**src/rtl/fpmul_pkg.sv**
```systemverilog
// Shared types and defaults for the FP multiplier normalize/round stage.
// FPMUL_FLAGS_EN enables the exception flag path in the modules that import this package.
package fpmul_pkg;

  localparam int MANT_W_DEF = 11;
  localparam int EXP_W_DEF  = 5;

  localparam logic [15:0] QNAN = 16'h7E00;

  typedef enum logic [1:0] {
    FIN  = 2'b00,
    ZERO = 2'b01,
    INF  = 2'b10,
    NAN  = 2'b11
  } fp_class_e;

  typedef struct packed {
    logic nv;
    logic of;
    logic uf;
    logic nx;
  } fp_flags_t;

endpackage

```
**src/rtl/fpmul_rne_round.sv**
```systemverilog
// Combinational round-to-nearest-even with overflow-to-inf and flush-to-zero.
// Flag output present only with FPMUL_FLAGS_EN.
module fpmul_rne_round
  import fpmul_pkg::*;
#(
  parameter int MANT_W = MANT_W_DEF,
  parameter int EXP_W  = EXP_W_DEF
) (
  input  logic [MANT_W-1:0]        mant_i,
  input  logic                     guard_i,
  input  logic                     sticky_i,
  input  logic signed [EXP_W+2:0]  exp_i,
  output logic [MANT_W-2:0]        frac_o,
  output logic [EXP_W-1:0]         exp_o
`ifdef FPMUL_FLAGS_EN
  ,
  output fp_flags_t                flags_o
`endif
);

  localparam int XE_W = EXP_W + 3;
  localparam logic signed [XE_W-1:0] EXP_MAX  = XE_W'((2 ** EXP_W) - 1);
  localparam logic signed [XE_W-1:0] EXP_ZERO = '0;

  logic                   round_up;
  logic [MANT_W:0]        mant_r;
  logic signed [XE_W-1:0] exp_r;
  logic                   of;
  logic                   uf;
  logic                   hidden_unused;

  assign round_up = guard_i & (sticky_i | mant_i[0]);
  assign mant_r   = {1'b0, mant_i} + {{MANT_W{1'b0}}, round_up};
  // A carry out of the significand leaves the fraction bits zero; only the exponent bumps.
  assign exp_r    = exp_i + $signed({{(XE_W-1){1'b0}}, mant_r[MANT_W]});
  assign of       = (exp_r >= EXP_MAX);
  assign uf       = (exp_r <= EXP_ZERO);
  assign hidden_unused = mant_r[MANT_W-1];

  always_comb begin
    frac_o = mant_r[MANT_W-2:0];
    exp_o  = exp_r[EXP_W-1:0];
    if (of) begin
      frac_o = '0;
      exp_o  = '1;
    end else if (uf) begin
      frac_o = '0;
      exp_o  = '0;
    end
  end

`ifdef FPMUL_FLAGS_EN
  always_comb begin
    flags_o    = '0;
    flags_o.of = of;
    flags_o.uf = uf & ~of;
    flags_o.nx = of | uf | guard_i | sticky_i;
  end
`endif

endmodule

```
**src/rtl/fpmul_norm_round.sv**
```systemverilog
// Post-multiply normalize + RNE round + specials, 2-stage valid/ready pipeline.
// Define FPMUL_FLAGS_EN to add the out_flags port {NV, OF, UF, NX} and its pipeline.
module fpmul_norm_round
  import fpmul_pkg::*;
#(
  parameter int MANT_W = MANT_W_DEF,
  parameter int EXP_W  = EXP_W_DEF
) (
  input  logic                      clk,
  input  logic                      rst,
  input  logic                      in_valid,
  output logic                      in_ready,
  input  logic                      in_sign,
  input  logic signed [EXP_W+1:0]   in_exp_sum,
  input  logic [2*MANT_W-1:0]       in_product,
  input  logic [1:0]                in_class,
  input  logic                      in_nv,
  output logic                      out_valid,
  input  logic                      out_ready,
  output logic [EXP_W+MANT_W-1:0]   out_result
`ifdef FPMUL_FLAGS_EN
  ,
  output logic [3:0]                out_flags
`endif
);

  localparam int P_W   = 2 * MANT_W;
  localparam int RES_W = EXP_W + MANT_W;
  localparam int XE_W  = EXP_W + 3;  // room for normalize +1 and round carry +1 without wrap
  localparam logic [RES_W-1:0] QNAN_R = {1'b0, {EXP_W{1'b1}}, 1'b1, {(MANT_W-2){1'b0}}};

  logic s1_valid_q, s1_valid_d;
  logic s2_valid_q, s2_valid_d;
  logic s1_ready, s2_ready, s1_load, s2_load;

  logic                   s1_sign_q;
  fp_class_e              s1_cls_q;
  logic [MANT_W-1:0]      s1_mant_q, mant_d;
  logic                   s1_guard_q, guard_d;
  logic                   s1_sticky_q, sticky_d;
  logic signed [XE_W-1:0] s1_exp_q, exp_d;
  logic                   norm_hi;

  logic [MANT_W-2:0]      rnd_frac;
  logic [EXP_W-1:0]       rnd_exp;
  logic [RES_W-1:0]       res_q, res_d;

  assign s2_ready  = ~s2_valid_q | out_ready;
  assign s1_ready  = ~s1_valid_q | s2_ready;
  assign in_ready  = s1_ready;
  assign s1_load   = in_valid & s1_ready;
  assign s2_load   = s1_valid_q & s2_ready;
  assign out_valid = s2_valid_q;
  assign out_result = res_q;

  always_comb begin
    s1_valid_d = s1_load | (s1_valid_q & ~s2_load);
    s2_valid_d = s2_load | (s2_valid_q & ~out_ready);
  end

  // Product is in [1,4): the top bit decides whether to shift one extra place.
  assign norm_hi  = in_product[P_W-1];
  assign mant_d   = norm_hi ? in_product[P_W-1 -: MANT_W] : in_product[P_W-2 -: MANT_W];
  assign guard_d  = norm_hi ? in_product[MANT_W-1] : in_product[MANT_W-2];
  assign sticky_d = norm_hi ? (|in_product[MANT_W-2:0]) : (|in_product[MANT_W-3:0]);
  assign exp_d    = XE_W'(in_exp_sum) + {{(XE_W-1){1'b0}}, norm_hi};

  always_ff @(posedge clk or posedge rst) begin
    if (rst) begin
      s1_valid_q <= 1'b0;
      s2_valid_q <= 1'b0;
    end else begin
      s1_valid_q <= s1_valid_d;
      s2_valid_q <= s2_valid_d;
    end
  end

  always_ff @(posedge clk or posedge rst) begin
    if (rst) begin
      s1_sign_q   <= 1'b0;
      s1_cls_q    <= FIN;
      s1_mant_q   <= '0;
      s1_guard_q  <= 1'b0;
      s1_sticky_q <= 1'b0;
      s1_exp_q    <= '0;
    end else if (s1_load) begin
      s1_sign_q   <= in_sign;
      s1_cls_q    <= fp_class_e'(in_class);
      s1_mant_q   <= mant_d;
      s1_guard_q  <= guard_d;
      s1_sticky_q <= sticky_d;
      s1_exp_q    <= exp_d;
    end
  end

`ifdef FPMUL_FLAGS_EN
  fp_flags_t rnd_flags;
`endif

  fpmul_rne_round #(
    .MANT_W (MANT_W),
    .EXP_W  (EXP_W)
  ) u_round (
    .mant_i   (s1_mant_q),
    .guard_i  (s1_guard_q),
    .sticky_i (s1_sticky_q),
    .exp_i    (s1_exp_q),
    .frac_o   (rnd_frac),
    .exp_o    (rnd_exp)
`ifdef FPMUL_FLAGS_EN
    ,
    .flags_o  (rnd_flags)
`endif
  );

  // Specials skip rounding but still occupy both stages to keep latency fixed.
  always_comb begin
    res_d = {s1_sign_q, rnd_exp, rnd_frac};
    case (s1_cls_q)
      ZERO:    res_d = {s1_sign_q, {(RES_W-1){1'b0}}};
      INF:     res_d = {s1_sign_q, {EXP_W{1'b1}}, {(MANT_W-1){1'b0}}};
      NAN:     res_d = QNAN_R;
      default: ;
    endcase
  end

  always_ff @(posedge clk or posedge rst) begin
    if (rst) begin
      res_q <= '0;
    end else if (s2_load) begin
      res_q <= res_d;
    end
  end

`ifdef FPMUL_FLAGS_EN
  logic      s1_nv_q;
  fp_flags_t flags_q, flags_d;

  always_ff @(posedge clk or posedge rst) begin
    if (rst) begin
      s1_nv_q <= 1'b0;
    end else if (s1_load) begin
      s1_nv_q <= in_nv;
    end
  end

  always_comb begin
    flags_d = '0;
    case (s1_cls_q)
      FIN:     flags_d = rnd_flags;
      NAN:     flags_d.nv = s1_nv_q;
      default: ;
    endcase
  end

  always_ff @(posedge clk or posedge rst) begin
    if (rst) begin
      flags_q <= '0;
    end else if (s2_load) begin
      flags_q <= flags_d;
    end
  end

  assign out_flags = flags_q;
`else
  logic nv_unused;
  assign nv_unused = in_nv;
`endif

endmodule

```
**config.mk**
```make
export PLATFORM = ihp-sg13g2
export DESIGN_NAME = fpmul_norm_round
export DESIGN_NICKNAME = d
export VERILOG_FILES = /design/src/rtl/fpmul_pkg.sv /design/src/rtl/fpmul_rne_round.sv /design/src/rtl/fpmul_norm_round.sv
export SDC_FILE = /design/constraint.sdc
export NUM_CORES = 1
export LEC_CHECK = 0
export BUFFER_PORTS_ARGS = -buffer_cell sg13g2_buf_2
export CORE_MARGIN = 30
export CORE_UTILIZATION = 55
export DETAILED_ROUTE_END_ITERATION = 12
export GPL_TIMING_DRIVEN = 0
export PLACE_DENSITY = 0.82
export SYNTH_ARGS = -nofsm -noshare
export SYNTH_HDL_FRONTEND = slang
export SYNTH_SLANG_ARGS = --single-unit
```
**constraint.sdc**
```tcl
create_clock -name clk -period 3.5 [get_ports clk]
set_input_delay 0.875 -clock clk [delete_from_list [all_inputs] [get_ports clk]]
set_output_delay 0.875 -clock clk [all_outputs]
set_load 0.05 [all_outputs]
```
Word level (Yosys, flattened, before mapping) --
Index checks and enable logic that the tools add are counted. W data, S select, Z words.
Storage, ports and cells: bits in registers 42, bits of input ports 37, output and inout bits 18
Operators by class: $add $sub $neg 3, $lt $le $gt $ge 2, equality and inequality tests 3, muxes and demuxes 8, bitwise logic cells 14, reductions and logical operators 2
Operators by type and width (number):
- $pmux W16 S3 | 1
- $mux W10 | 2
- $add A11 B1 Y12 | 1
- $mux W11 | 1
- $mux W5 | 2
- $reduce_or A10 Y1 | 1
- $reduce_or A9 Y1 | 1
- $add A7 B2 Y8 | 1
- $add A8 B2 Y8 | 1
- $ge A8 B6 Y1 const B | 1
- $le A8 B1 Y1 const B | 1
- $and A1 B1 Y1 | 5
- $or A1 B1 Y1 | 5
- $eq A2 B2 Y1 const B | 2
- $not A1 Y1 | 4
- $eq A2 B1 Y1 const B | 1
- $mux W1 | 2

Longest topological paths before layout --
Gate-level depths: netlist of run 1.
depth after elaboration 8, depth in mapped cells 8, depth with buffers taken out 6

Modules after synthesis --
Synthesis of run 1 repeated with hierarchy kept, for this count alone.
Second synthesis, totals: cell total of the unflattened synthesis 265, area total of the unflattened synthesis 4214.9 um^2
By module, submodules not included:
- fpmul_norm_round | times used 1, cells each 198, area each 3463.7 um^2
- fpmul_rne_round | times used 1, cells each 67, area each 751.2 um^2

Worst setup path after synthesis of run 1 --
Ideal clock, no wire load.
path type input-to-output, from input out_ready, to output in_ready, arrival 1.275 ns, slack 1.350 ns, stages 1, buffers on the path 0, cell sequence nand3b_1
Between the ends: longest elaborated chain between the ends 2
RTL lines:
- from (decl) | line fpmul_norm_round.sv:19 | input logic out_ready,
- $or A1 B1 Y1 | line fpmul_norm_round.sv:48 | assign s2_ready = ~s2_valid_q | out_ready;
- $or A1 B1 Y1 | line fpmul_norm_round.sv:49 | assign s1_ready = ~s1_valid_q | s2_ready;
- to (decl) | line fpmul_norm_round.sv:12 | output logic in_ready,
No other way between the ends.

Worst setup path in the final report of run 1 --
Same ends and word-level chain as after synthesis.

==> results.txt, run 1 <==
----------------------------------------------------
[Status]
  Status ... completed

[Timing]
  Number of failing setup endpoints in the final timing report ... 0
  Final period util ... 0.609
  Max-fanout violation count ... 0
  Clock tree skew after final layout ... 0.00238 ns
  Count of endpoints failing hold in the final timing report ... 0
  Top achievable clock speed ... 0.469 GHz
  Setup repair after global routing missed its margin ... false
  Final period demand of the worst path ... 2.13 ns
  Max-slew violations ... 0
  Final TNS setup ... 0 ns
  Tightest slew margin relative to the limit ... 0.896
  Worst Max-Slew Pin Slew ... 0.261 ns
  Tightest hold margin ... 0.284 ns

[CTS]
  TritonCTS clock tree ... built
  Count of clock tree sinks ... 42
  Total of hold buffers inserted after clock tree synthesis ... 0
  Root Buffer ... sg13g2_buf_4
  Number of buffers added for setup after CTS ... 0
  Maximum root-to-sink buffer count ... 2
  Cts bufs inserted ... 9
  H-Tree Depth ... 3
  Clock latency on the worst-skew pair ... 0.23 ns
  Register clock-pin slew on the reported worst setup and hold paths ... around 0.04 ns
  Quantity of gates resized following cts ... 0

[Critical path]
  Setup crit end kind ... primary output
  CP Class ... input pin to primary output
  Arrival time at the worst endpoint ... 1.26 ns
  Req. time, crit path ... ~2.6 ns
  Launching element type of the critical path ... input pin
  Depth of the worst register-to-register path ... 9
  CP Max Fanout ... 3

[Logic synthesis]
  Cell types occupying the most area after synthesis ... sg13g2_dfrbpq_1, sg13g2_nand2_1, sg13g2_o21ai_1
  Top-area cell type share of the netlist area ... 0.497
  Distinct cells, synth ... 29
  Most common cell in the netlist ... sg13g2_nand2_1
  Average cell area after synthesis ... ~16 um2
  Warnings from Yosys ... 1
  Most common library cells after synthesis ... sg13g2_nand2_1, sg13g2_dfrbpq_1, sg13g2_o21ai_1
  Net count after synthesis ... 300
  Gate count after technology mapping ... 263
  Dominant cell type by area after synthesis ... sg13g2_dfrbpq_1
  Synth Register Bits ... 42
  Post-synthesis cell area ... 0.00414 mm2
  Share of the yosys chip area belonging to registers ... 0.497
  Main flop type after synthesis ... sg13g2_dfrbpq_1

[Placement]
  Area of placed instances ... 0.00474 mm2
  Final weighted congestion of routability-driven global placement ... 0.539
  IO buf count ... 52
  Post-detailed-placement half-perimeter wirelength ... approximately 6.8 mm

[Hold path]
  Worst hold path type ... flop to flop
  Number of stages on the worst hold path ... 2

[Detailed routing]
  Number of optimization iterations in the first detailed-route pass ... 4
  Via count of the routed design ... 2014
  Number of nets still failing antenna checks after routing ... 0
  Average via count per standard cell ... 5.80
  DRT Wirelength ... 8.17 mm
  Count of routing violations after the opening detailed-route iteration ... 134
  Final routed wire length divided by cell count ... between 20 and 25 um
  Residual DRC ... 0

[Layout]
  Total inserted antenna cells ... 0
  Ratio of cells with drive above 1 in the final layout ... 0.187
  Final std cell area, no fill ... ~0.0049 mm2
  Number of filler instances in the final layout ... 376
  Number of nets in the final layout ... 380
  Layout overhead on the synthesized area ... 18.3%

[Power]
  Pwr per Cell Area ... 238 mW/mm2
  Logic pwr share ... 0.174
  Switching part of the total ... 0.230
  Switching power ... 0.269 mW
  Maximum ir drop on the vdd rail ... 0.00165 V
  Fraction of power consumed by sequential logic ... 0.650
  Internal Pwr Total ... ~0.90 mW
  Power share of the clock group ... 0.177
  Leakage power summed over all cells ... around 170 nW

[GRT]
  Global-route usage over all layers ... 0.0515
  Wire length of the first global-routing pass ... 12.6 mm
  Via count of the first global-routing pass ... 2071
  Total gr overflow ... 0
  Maximum number of pins on one net before global-route repair ... 9
  Antenna violations before repair ... 0

[Floorplan]
  Vertical die dimension ... 147 um
  Number of top-level pins ... 55
  CORE AREA ... around 0.007 mm2
  Starting density of the core ... 0.577
  Number of well taps ... 0
  Die X-Extent ... 147 um
  Row count ... 22
  Die outline area ... 0.0216 mm2

[Run]
  Maxcap violations ... 0

----------------------------------------------------
kinds of logic (layout without fill, tap and decap cells):
group,after synthesis,after routing,share of synthesized area
multiplexers,6,6,0.0263
flip-flops,42,42,0.497
XOR/XNOR,19,19,0.0666
AND/OR/NAND/NOR,116,116,0.243
AO/OA/AOI/OAI,56,56,0.125
buffers and inverters,24,108,0.0425
layout by cell type (no fill, tap or decap), drive strengths merged:
cell type  instances
and3               1
xnor2              8
nor2b             13
or2                1
nor3               3
nand2b             5
and2               3
inv               18
dfrbpq            42
nand4              3
a21oi             20
buf               90
and4               4
a21o               1
or3                1
or4                1
nand3             10
nor4               5
nand3b             2
a22oi              4
o21ai             31
xor2              11
nor2              14
nand2             50
mux2               6
path summary, 6_finish.rpt:
| check | start | endpoint | slack [ns] |
|---|---|---|---|
| max | out_ready | in_ready | 1.37 |
| min in group asynchronous | rst | out_result[13] | 1.10 |
| max in group asynchronous | rst | s1_cls_q[1] | 2.10 |
| min | out_result[3] | out_result[3] | 0.28 |
| min reg2reg | out_result[3] | out_result[3] | 0.28 |
| max reg2reg | s1_guard_q | out_result[1] | 1.77 |
layer usage:
metal / vias up / GRT usage / wire (um)
Metal3: 32 / 0.0852 / 3800
Metal1: 1090 / - / -
Metal2: 892 / 0.125 / 4210
Metal4: 0 / 0 / 153
Metal5: - / 0 / 0
flip-flops by register name (all words and copies together), names as in the netlist:
register and cells:
s1_exp_q 8, s1_cls_q 2, out_valid 1, s1_mant_q 11, s1_sign_q 1, out_result 16
s1_guard_q 1, s1_valid_q 1, s1_sticky_q 1
power by group through the flow:
stage | Combinational, mW | Sequential (mW) | Clock [mW]
final | 0.203 | 0.759 | 0.207
after global routing | 0.222 | 0.764 | 0.227
after CTS | 0.206 | 0.759 | 0.209
after detailed placement | 0.205 | 0.766 | 0
after global placement | 0.195 | 0.764 | 0
after floorplan | 0.0968 | 0.801 | 0
stage by stage:
| step | cells | power [mW] | worst slack (ns) | util |
|---|---|---|---|---|
| 2_1_floorplan | 263 | 0.897 | 1.35 | - |
| 4_1_cts | 347 | 1.17 | 1.36 | 0.682 |
| 3_5_place_dp | 332 | 0.971 | 1.36 | 0.660 |
| 5_1_grt | 347 | 1.21 | 1.33 | 0.682 |
| 6_report | 347 | 1.17 | 1.37 | 0.682 |
| 3_3_place_gp | 315 | 0.959 | 1.38 | 0.642 |
layout make-up:
cell class / instances / area (um2) / share of cell area
Sequential cell: 42 / 2060 / 0.420
Multi-Input combinational cell: 197 / 1910 / 0.390
Timing Repair Buffer: 69 / 595 / 0.121
Clock buffer: 9 / 131 / 0.0266
Buffer: 12 / 111 / 0.0226
Inverter: 12 / 65.3 / 0.0133
Clock inverter: 6 / 32.7 / 0.00666
worst max-delay path: stages:
cell	delay [ns]
sg13g2_buf_2	0.06
sg13g2_nand3b_1	0.14
sg13g2_buf_2	0.18
(Power assumes the default switching activity.)
==> run 2, diff against run 1 <==
- CORE_UTILIZATION: 55 -> 49
- PLACE_DENSITY: 0.82 -> 0.77
- clock period: 3.5 -> 1.79 ns (I/O delays scaled with it)
==> results.txt, run 2 (synthesis results as in run 1) <==
----------------------------------------------------
[Layout]
  Layout overhead on the synthesized area ... 18.8%
  Total inserted antenna cells ... 0 (unchanged)
  Most frequent standard cell in the layout excluding fill and tap cells ... sg13g2_buf_2
  Number of nets in the final layout ... 382 (+0.53%)
  Ratio of cells with drive above 1 in the final layout ... 0.189 (+0.00179)
  Flip-flop count of the largest register after layout ... 16 (unchanged)
  Number of filler instances in the final layout ... 477 (+27%)
  Final std cell area, no fill ... 0.00492 mm2 (+0.44%)
  Commonest cells after routing, fill and taps aside ... sg13g2_buf_2, sg13g2_nand2_1, sg13g2_dfrbpq_1, sg13g2_o21ai_1, sg13g2_buf_1

[Timing]
  Top achievable clock speed ... 0.618 GHz
  Final period util ... 0.904
  Max-fanout violation count ... 0 (unchanged)
  Setup repair after global routing missed its margin ... false
  Worst Max-Slew Pin Slew ... 0.239 ns (-0.0214 ns)
  Tightest slew margin relative to the limit ... 0.905 (+0.00854)
  Clock tree skew after final layout ... 0.00366 ns (+0.00127 ns)
  Count of endpoints failing hold in the final timing report ... 0 (unchanged)
  Final period demand of the worst path ... 1.62 ns
  Final TNS setup ... 0 ns (unchanged)
  Max-slew violations ... 0 (unchanged)
  Number of failing setup endpoints in the final timing report ... 0 (unchanged)

[Power]
  Switching power ... 0.522 mW (+94%)
  Pwr per Cell Area ... 463 mW/mm2 (+94%)
  Leakage power summed over all cells ... 232 nW (+40%)
  Fraction of power consumed by sequential logic ... 0.650 (about the same)
  Switching part of the total ... 0.229 (-0.00111)
  Maximum ir drop on the vdd rail ... 0.00295 V (+79%)
  Internal Pwr Total ... 1.76 mW (+96%)
  Power share of the clock group ... 0.177 (about the same)
  Logic pwr share ... 0.174 (about the same)

[Floorplan]
  Row count ... 24 (+9.1%)
  Number of well taps ... 0 (unchanged)
  Starting density of the core ... 0.498 (-0.0785)
  Die X-Extent ... 152 um (+3.5%)
  CORE AREA ... 0.00832 mm2 (+16%)
  Die outline area ... 0.0231 mm2 (+7.2%)
  Vertical die dimension ... 152 um (+3.5%)
  Number of top-level pins ... 55 (unchanged)

[Critical path]
  Setup crit end kind ... flop
  CP Class ... flop to flop
  Req. time, crit path ... 1.89 ns (-0.73 ns)
  Launching element type of the critical path ... flop
  Slowest-stage cell, CP ... sg13g2_dfrbpq_1
  CP Max Fanout ... 8 (+5)
  Buf/Inv on CP ... 3 (+1)
  Top Family by Delay on Critical Path ... simple AND/OR/NAND/NOR gates
  Slowest stage delay, CP ... 0.24 ns (+0.06 ns)
  Arrival time at the worst endpoint ... 1.72 ns (+0.46 ns)
  Critical path cell sequence ... and4_1 > buf_8 > nand2_2 > nor4_2 > mux2_1 > nand4_1 > buf_4 > buf_1 > o21ai_1

[CTS]
  Maximum root-to-sink buffer count ... 2 (unchanged)
  Number of buffers added for setup after CTS ... 0 (unchanged)
  Cts bufs inserted ... 9 (unchanged)
  Quantity of gates resized following cts ... 0 (unchanged)
  Root Buffer ... sg13g2_buf_4
  Clock latency on the worst-skew pair ... 0.23 ns (about the same)
  Count of clock tree sinks ... 42 (unchanged)
  Register clock-pin slew on the reported worst setup and hold paths ... 0.04 ns (about the same)
  Total of hold buffers inserted after clock tree synthesis ... 0 (unchanged)
  H-Tree Depth ... 3 (unchanged)
  TritonCTS clock tree ... built

[Placement]
  IO buf count ... 52 (unchanged)
  Area of placed instances ... 0.00474 mm2 (unchanged)
  Post-detailed-placement half-perimeter wirelength ... 6.77 mm (-0.14%)
  Final weighted congestion of routability-driven global placement ... 0.537 (-0.41%)

[Detailed routing]
  Number of nets still failing antenna checks after routing ... 0 (unchanged)
  Via count of the routed design ... 1960 (-2.7%)
  Count of routing violations after the opening detailed-route iteration ... 81 (-40%)
  DRT Wirelength ... 8.22 mm (+0.55%)
  Average via count per standard cell ... 5.62 (-3.2%)
  Final routed wire length divided by cell count ... 23.5 um (about the same)
  Residual DRC ... 0 (unchanged)
  Number of optimization iterations in the first detailed-route pass ... 4 (unchanged)

[GRT]
  Antenna violations before repair ... 0 (unchanged)
  Global-route usage over all layers ... 0.0476 (-0.00396)
  Via count of the first global-routing pass ... 1984 (-4.2%)
  Maximum number of pins on one net before global-route repair ... 9 (unchanged)
  Wire length of the first global-routing pass ... 12.3 mm (-2.4%)
  Total gr overflow ... 0 (unchanged)

[Status]
  Status ... completed

[Run]
  Maxcap violations ... 0 (unchanged)

[Hold path]
  Worst hold path type ... flop to flop

----------------------------------------------------
run 2: layer usage:
metal   routed length [um]  global-route usage  up-vias
Metal1                   -                   -     1094
Metal2                4430               0.119      843
Metal3                3650              0.0760       23
Metal4                 135                   0        0
Metal5                   0                   0        -
run 2: area by class of cell:
cell class	count	area, um2	area share
multi-input cells	197	1910	0.388
clock inverters	6	32.7	0.00663
flip-flops and latches	42	2060	0.418
plain buffers	12	111	0.0225
inverters	12	65.3	0.0133
clock buffers	9	131	0.0265
repair buffers	71	617	0.125
run 2: power by group through the flow:
stage	combinational, mW	sequential, mW	clock (mW)
6_report	0.396	1.48	0.403
5_1_grt	0.437	1.49	0.451
4_1_cts	0.404	1.48	0.412
3_5_place_dp	0.403	1.50	0
3_3_place_gp	0.383	1.49	0
2_1_floorplan	0.189	1.57	0
run 2: worst min-delay path: stages (launching register included):
cell and delay [ns]:
sg13g2_dfrbpq_1 0.18, sg13g2_nand2_1 0.03, sg13g2_o21ai_1 0.04
run 2: worst paths after layout:
kind / slack [ns] / cells past startpoint / from / end
hold / removal: 0.29 / 2 / out_result[15] / out_result[15]
max in group asynchronous: 0.79 / 4 / rst / out_result[0]
setup / recovery: 0.17 / 9 / s1_guard_q / out_result[6]
setup reg to reg: 0.17 / 9 / s1_guard_q / out_result[6]
min in group asynchronous: 0.65 / 3 / rst / s1_valid_q
hold reg to reg: 0.29 / 2 / out_result[15] / out_result[15]
run 2: through the flow:
step / util / worst slack, ns / std cells / hold WS, ns / power, mW
floorplan: - / 0.248 / 263 / 0.263 / 1.75
global placement: 0.555 / 0.0905 / 315 / 0.272 / 1.88
detailed placement: 0.570 / 0.0688 / 332 / 0.276 / 1.90
CTS: 0.589 / 0.0589 / 347 / 0.288 / 2.30
global route: 0.592 / 0.0456 / 349 / 0.299 / 2.38
finish: 0.592 / 0.172 / 349 / 0.285 / 2.28
==> run 3, diff against run 2 <==
- ABC_AREA: default -> 1
- PLACE_DENSITY: 0.77 -> default
- PLACE_DENSITY_LB_ADDON: default -> 0.05
==> results.txt, run 3 <==
----------------------------------------------------
[Layout]
  Total inserted antenna cells ... 0 (unchanged)
  Number of nets in the final layout ... 445 (+16%)
  Ratio of cells with drive above 1 in the final layout ... 0.209 (+0.0196)
  Commonest cells after routing, fill and taps aside ... sg13g2_buf_1, sg13g2_buf_2, sg13g2_inv_1, sg13g2_nand2_1, sg13g2_dfrbpq_1
  Flip-flop count of the largest register after layout ... 16 (unchanged)
  Layout overhead on the synthesized area ... 26.2%
  Final std cell area, no fill ... 0.00523 mm2 (+6.2%)
  Most frequent standard cell in the layout excluding fill and tap cells ... sg13g2_buf_1

[Logic synthesis]
  Most common cell in the netlist ... sg13g2_nand2_1
  Cell types occupying the most area after synthesis ... sg13g2_dfrbpq_1, sg13g2_nand2_1, sg13g2_o21ai_1
  Most common library cells after synthesis ... sg13g2_nand2_1, sg13g2_inv_1, sg13g2_dfrbpq_1
  Gate count after technology mapping ... 287 (+9.1%)
  Share of the yosys chip area belonging to registers ... 0.497 (about the same)
  Warnings from Yosys ... 1 (unchanged)
  Top-area cell type share of the netlist area ... 0.497 (about the same)
  Main flop type after synthesis ... sg13g2_dfrbpq_1
  Distinct cells, synth ... 29 (unchanged)
  Synth Register Bits ... 42 (unchanged)
  Average cell area after synthesis ... 14.4 um2 (-8.4%)
  Net count after synthesis ... 324 (+8.0%)
  Dominant cell type by area after synthesis ... sg13g2_dfrbpq_1
  Post-synthesis cell area ... 0.00414 mm2 (unchanged)

[Timing]
  Final period util ... 1.06 (+0.160)
  Tightest slew margin relative to the limit ... 0.909 (+0.00417)
  Clock tree skew after final layout ... 0.00399 ns (+0.000336 ns)
  Worst Max-Slew Pin Slew ... 0.229 ns (-0.0105 ns)
  Worst-case setup margin in the final layout ... -0.114 ns (-0.286 ns)
  Count of endpoints failing hold in the final timing report ... 0 (unchanged)
  Number of failing setup endpoints in the final timing report ... 9 (+9)
  Max-fanout violation count ... 0 (unchanged)
  Top achievable clock speed ... 0.525 GHz (-15%)
  Setup repair after global routing missed its margin ... true
  Final TNS setup ... -0.268 ns (-0.268 ns)
  Final period demand of the worst path ... 1.90 ns (+0.286 ns)
  Max-slew violations ... 0 (unchanged)
  Tightest hold margin ... 0.291 ns (+0.00574 ns)

[Critical path]
  CP Class ... flop to flop
  Arrival time at the worst endpoint ... 2.00 ns (+0.28 ns)
  Req. time, crit path ... 1.89 ns (about the same)
  Setup crit end kind ... flop
  CP Max Fanout ... 4 (-4)
  Launching element type of the critical path ... flop

[Run]
  Maxcap violations ... 0 (unchanged)

[Floorplan]
  Vertical die dimension ... 152 um (unchanged)
  Number of top-level pins ... 55 (unchanged)
  Die outline area ... 0.0231 mm2 (unchanged)
  Number of well taps ... 0 (unchanged)
  Row count ... 24 (unchanged)
  Starting density of the core ... 0.498 (unchanged)
  Die X-Extent ... 152 um (unchanged)
  CORE AREA ... 0.00832 mm2 (unchanged)

[Power]
  Internal Pwr Total ... 1.75 mW (-0.34%)
  Logic pwr share ... 0.190 (+0.016)
  Switching part of the total ... 0.230 (+0.000984)
  Power share of the clock group ... 0.176 (about the same)
  Pwr per Cell Area ... 435 mW/mm2 (-6.0%)
  Leakage power summed over all cells ... 215 nW (-7.5%)
  Switching power ... 0.524 mW (+0.21%)
  Fraction of power consumed by sequential logic ... 0.635 (-0.015)
  Maximum ir drop on the vdd rail ... 0.00699 V (+140%)

[Placement]
  IO buf count ... 52 (unchanged)
  Final weighted congestion of routability-driven global placement ... 0.541 (+0.69%)
  Area of placed instances ... 0.00472 mm2 (-0.31%)
  Post-detailed-placement half-perimeter wirelength ... 6.74 mm (-0.35%)

[CTS]
  Cts bufs inserted ... 9 (unchanged)
  TritonCTS clock tree ... built
  Clock latency on the worst-skew pair ... 0.22 ns (about the same)
  Maximum root-to-sink buffer count ... 2 (unchanged)
  Root Buffer ... sg13g2_buf_4
  H-Tree Depth ... 3 (unchanged)
  Count of clock tree sinks ... 42 (unchanged)
  Register clock-pin slew on the reported worst setup and hold paths ... 0.04 ns (about the same)

[Detailed routing]
  Residual DRC ... 0 (unchanged)
  Count of routing violations after the opening detailed-route iteration ... 110 (+36%)
  Metal2 Wirelength ... 4.13 mm (-6.6%)
  Length of routed Metal3 wiring ... 4.48 mm (+23%)
  DRT Wirelength ... 8.96 mm (+9.0%)
  Via count of the routed design ... 2235 (+14%)
  Number of nets still failing antenna checks after routing ... 0 (unchanged)
  Average via count per standard cell ... 5.42 (-3.4%)
  Final routed wire length divided by cell count ... 21.7 um (-7.7%)
  Routed wl Metal4 ... 341 um (+150%)
  Number of optimization iterations in the first detailed-route pass ... 4 (unchanged)

[Status]
  Status ... complete, but fails checks
  Violations in the final reports ... negative setup slack

[GRT]
  Wire length of the first global-routing pass ... 13.2 mm (+6.9%)
  Global-route usage over all layers ... 0.0514 (+0.00380)
  Via count of the first global-routing pass ... 2212 (+11%)
  Maximum number of pins on one net before global-route repair ... 9 (unchanged)
  Total gr overflow ... 0 (unchanged)
  Antenna violations before repair ... 0 (unchanged)

[Hold path]
  Worst hold path type ... flop to flop

----------------------------------------------------
[run 3: changes by cell type after synthesis, moves of 4 or more]
cell            change
sg13g2_nor3_2       +4
sg13g2_a21oi_1      +4
sg13g2_xor2_1       -9
sg13g2_inv_1       +31
sg13g2_nor2_1      +12
sg13g2_nor2b_1     -10
sg13g2_nand3_1      +6
sg13g2_xnor2_1      -5
sg13g2_and4_1       -4
[run 3: repair_timing]
item | CTS | global route
hold buffers | 0 | 0
setup buffers | 21 | 23
resized for setup | 3 | 5
endpoints found under the setup margin | 15 | 15
pin swaps | 4 | 2
[run 3: worst max-delay path: stages, from the launching register on]
cell             delay [ns]
sg13g2_dfrbpq_2        0.21
sg13g2_nand2_2         0.08
sg13g2_nor3_2          0.10
sg13g2_nand4_1         0.14
sg13g2_buf_1           0.11
sg13g2_buf_1           0.07
sg13g2_buf_1           0.07
sg13g2_buf_1           0.07
sg13g2_buf_1           0.07
sg13g2_buf_1           0.07
sg13g2_buf_1           0.06
sg13g2_buf_1           0.06
sg13g2_buf_1           0.07
sg13g2_buf_2           0.08
sg13g2_buf_1           0.06
sg13g2_buf_1           0.06
sg13g2_buf_1           0.07
sg13g2_buf_1           0.07
sg13g2_buf_2           0.08
sg13g2_nand2_1         0.03
sg13g2_nand3_1         0.07
sg13g2_o21ai_1         0.09
[run 3: per-stage QoR]
stage	cells	util	power, mW	worst slack (ns)
2_1_floorplan	287	-	1.73	0.159
3_3_place_gp	339	0.555	1.85	-0.0996
3_5_place_dp	354	0.568	1.87	-0.185
4_1_cts	390	0.607	2.27	0.0149
5_1_grt	412	0.629	2.38	-0.228
6_report	412	0.629	2.28	-0.114
[run 3: final timing paths]
kind	start	to	slack, ns	cells past startpoint
setup / recovery	s1_guard_q	out_result[6]	-0.11	21
hold / removal	out_result[3]	out_result[3]	0.29	2
setup reg to reg	s1_guard_q	out_result[6]	-0.11	21
hold reg to reg	out_result[3]	out_result[3]	0.29	2
max in group asynchronous	rst	out_result[5]	0.80	4
min in group asynchronous	rst	s1_exp_q[7]	0.64	3
[run 3: kinds of logic after synthesis]
logic type	after synthesis	synth area share
AND/OR/NAND/NOR	121	0.248
AO/OA/AOI/OAI	61	0.139
buffers and inverters	54	0.0814
flip-flops	42	0.497
XOR/XNOR	5	0.0175
multiplexers	4	0.0175
[run 3: power by group through the flow]
stage	combinational (mW)	clock, mW	sequential, mW
2_1_floorplan	0.206	0	1.53
3_5_place_dp	0.409	0	1.46
5_1_grt	0.481	0.451	1.45
6_report	0.432	0.400	1.44
3_3_place_gp	0.392	0	1.46
4_1_cts	0.415	0.411	1.45
[run 3: cell type report]
cell class	count	area [um2]
Buffer	9	88.9
Clock buffer	9	131
Clock inverter	6	32.7
Fill cell	466	3090
Inverter	45	249
Multi-Input combinational cell	191	1750
Sequential cell	42	2060
Timing Repair Buffer	110	914
[run 3: metal layers]
metal | track usage | part of all wire | up-vias
Metal5 | 0 | 0 | -
Metal4 | 0.00135 | 0.038 | 0
Metal3 | 0.0913 | 0.50 | 49
Metal2 | 0.115 | 0.46 | 980
Metal1 | - | - | 1206
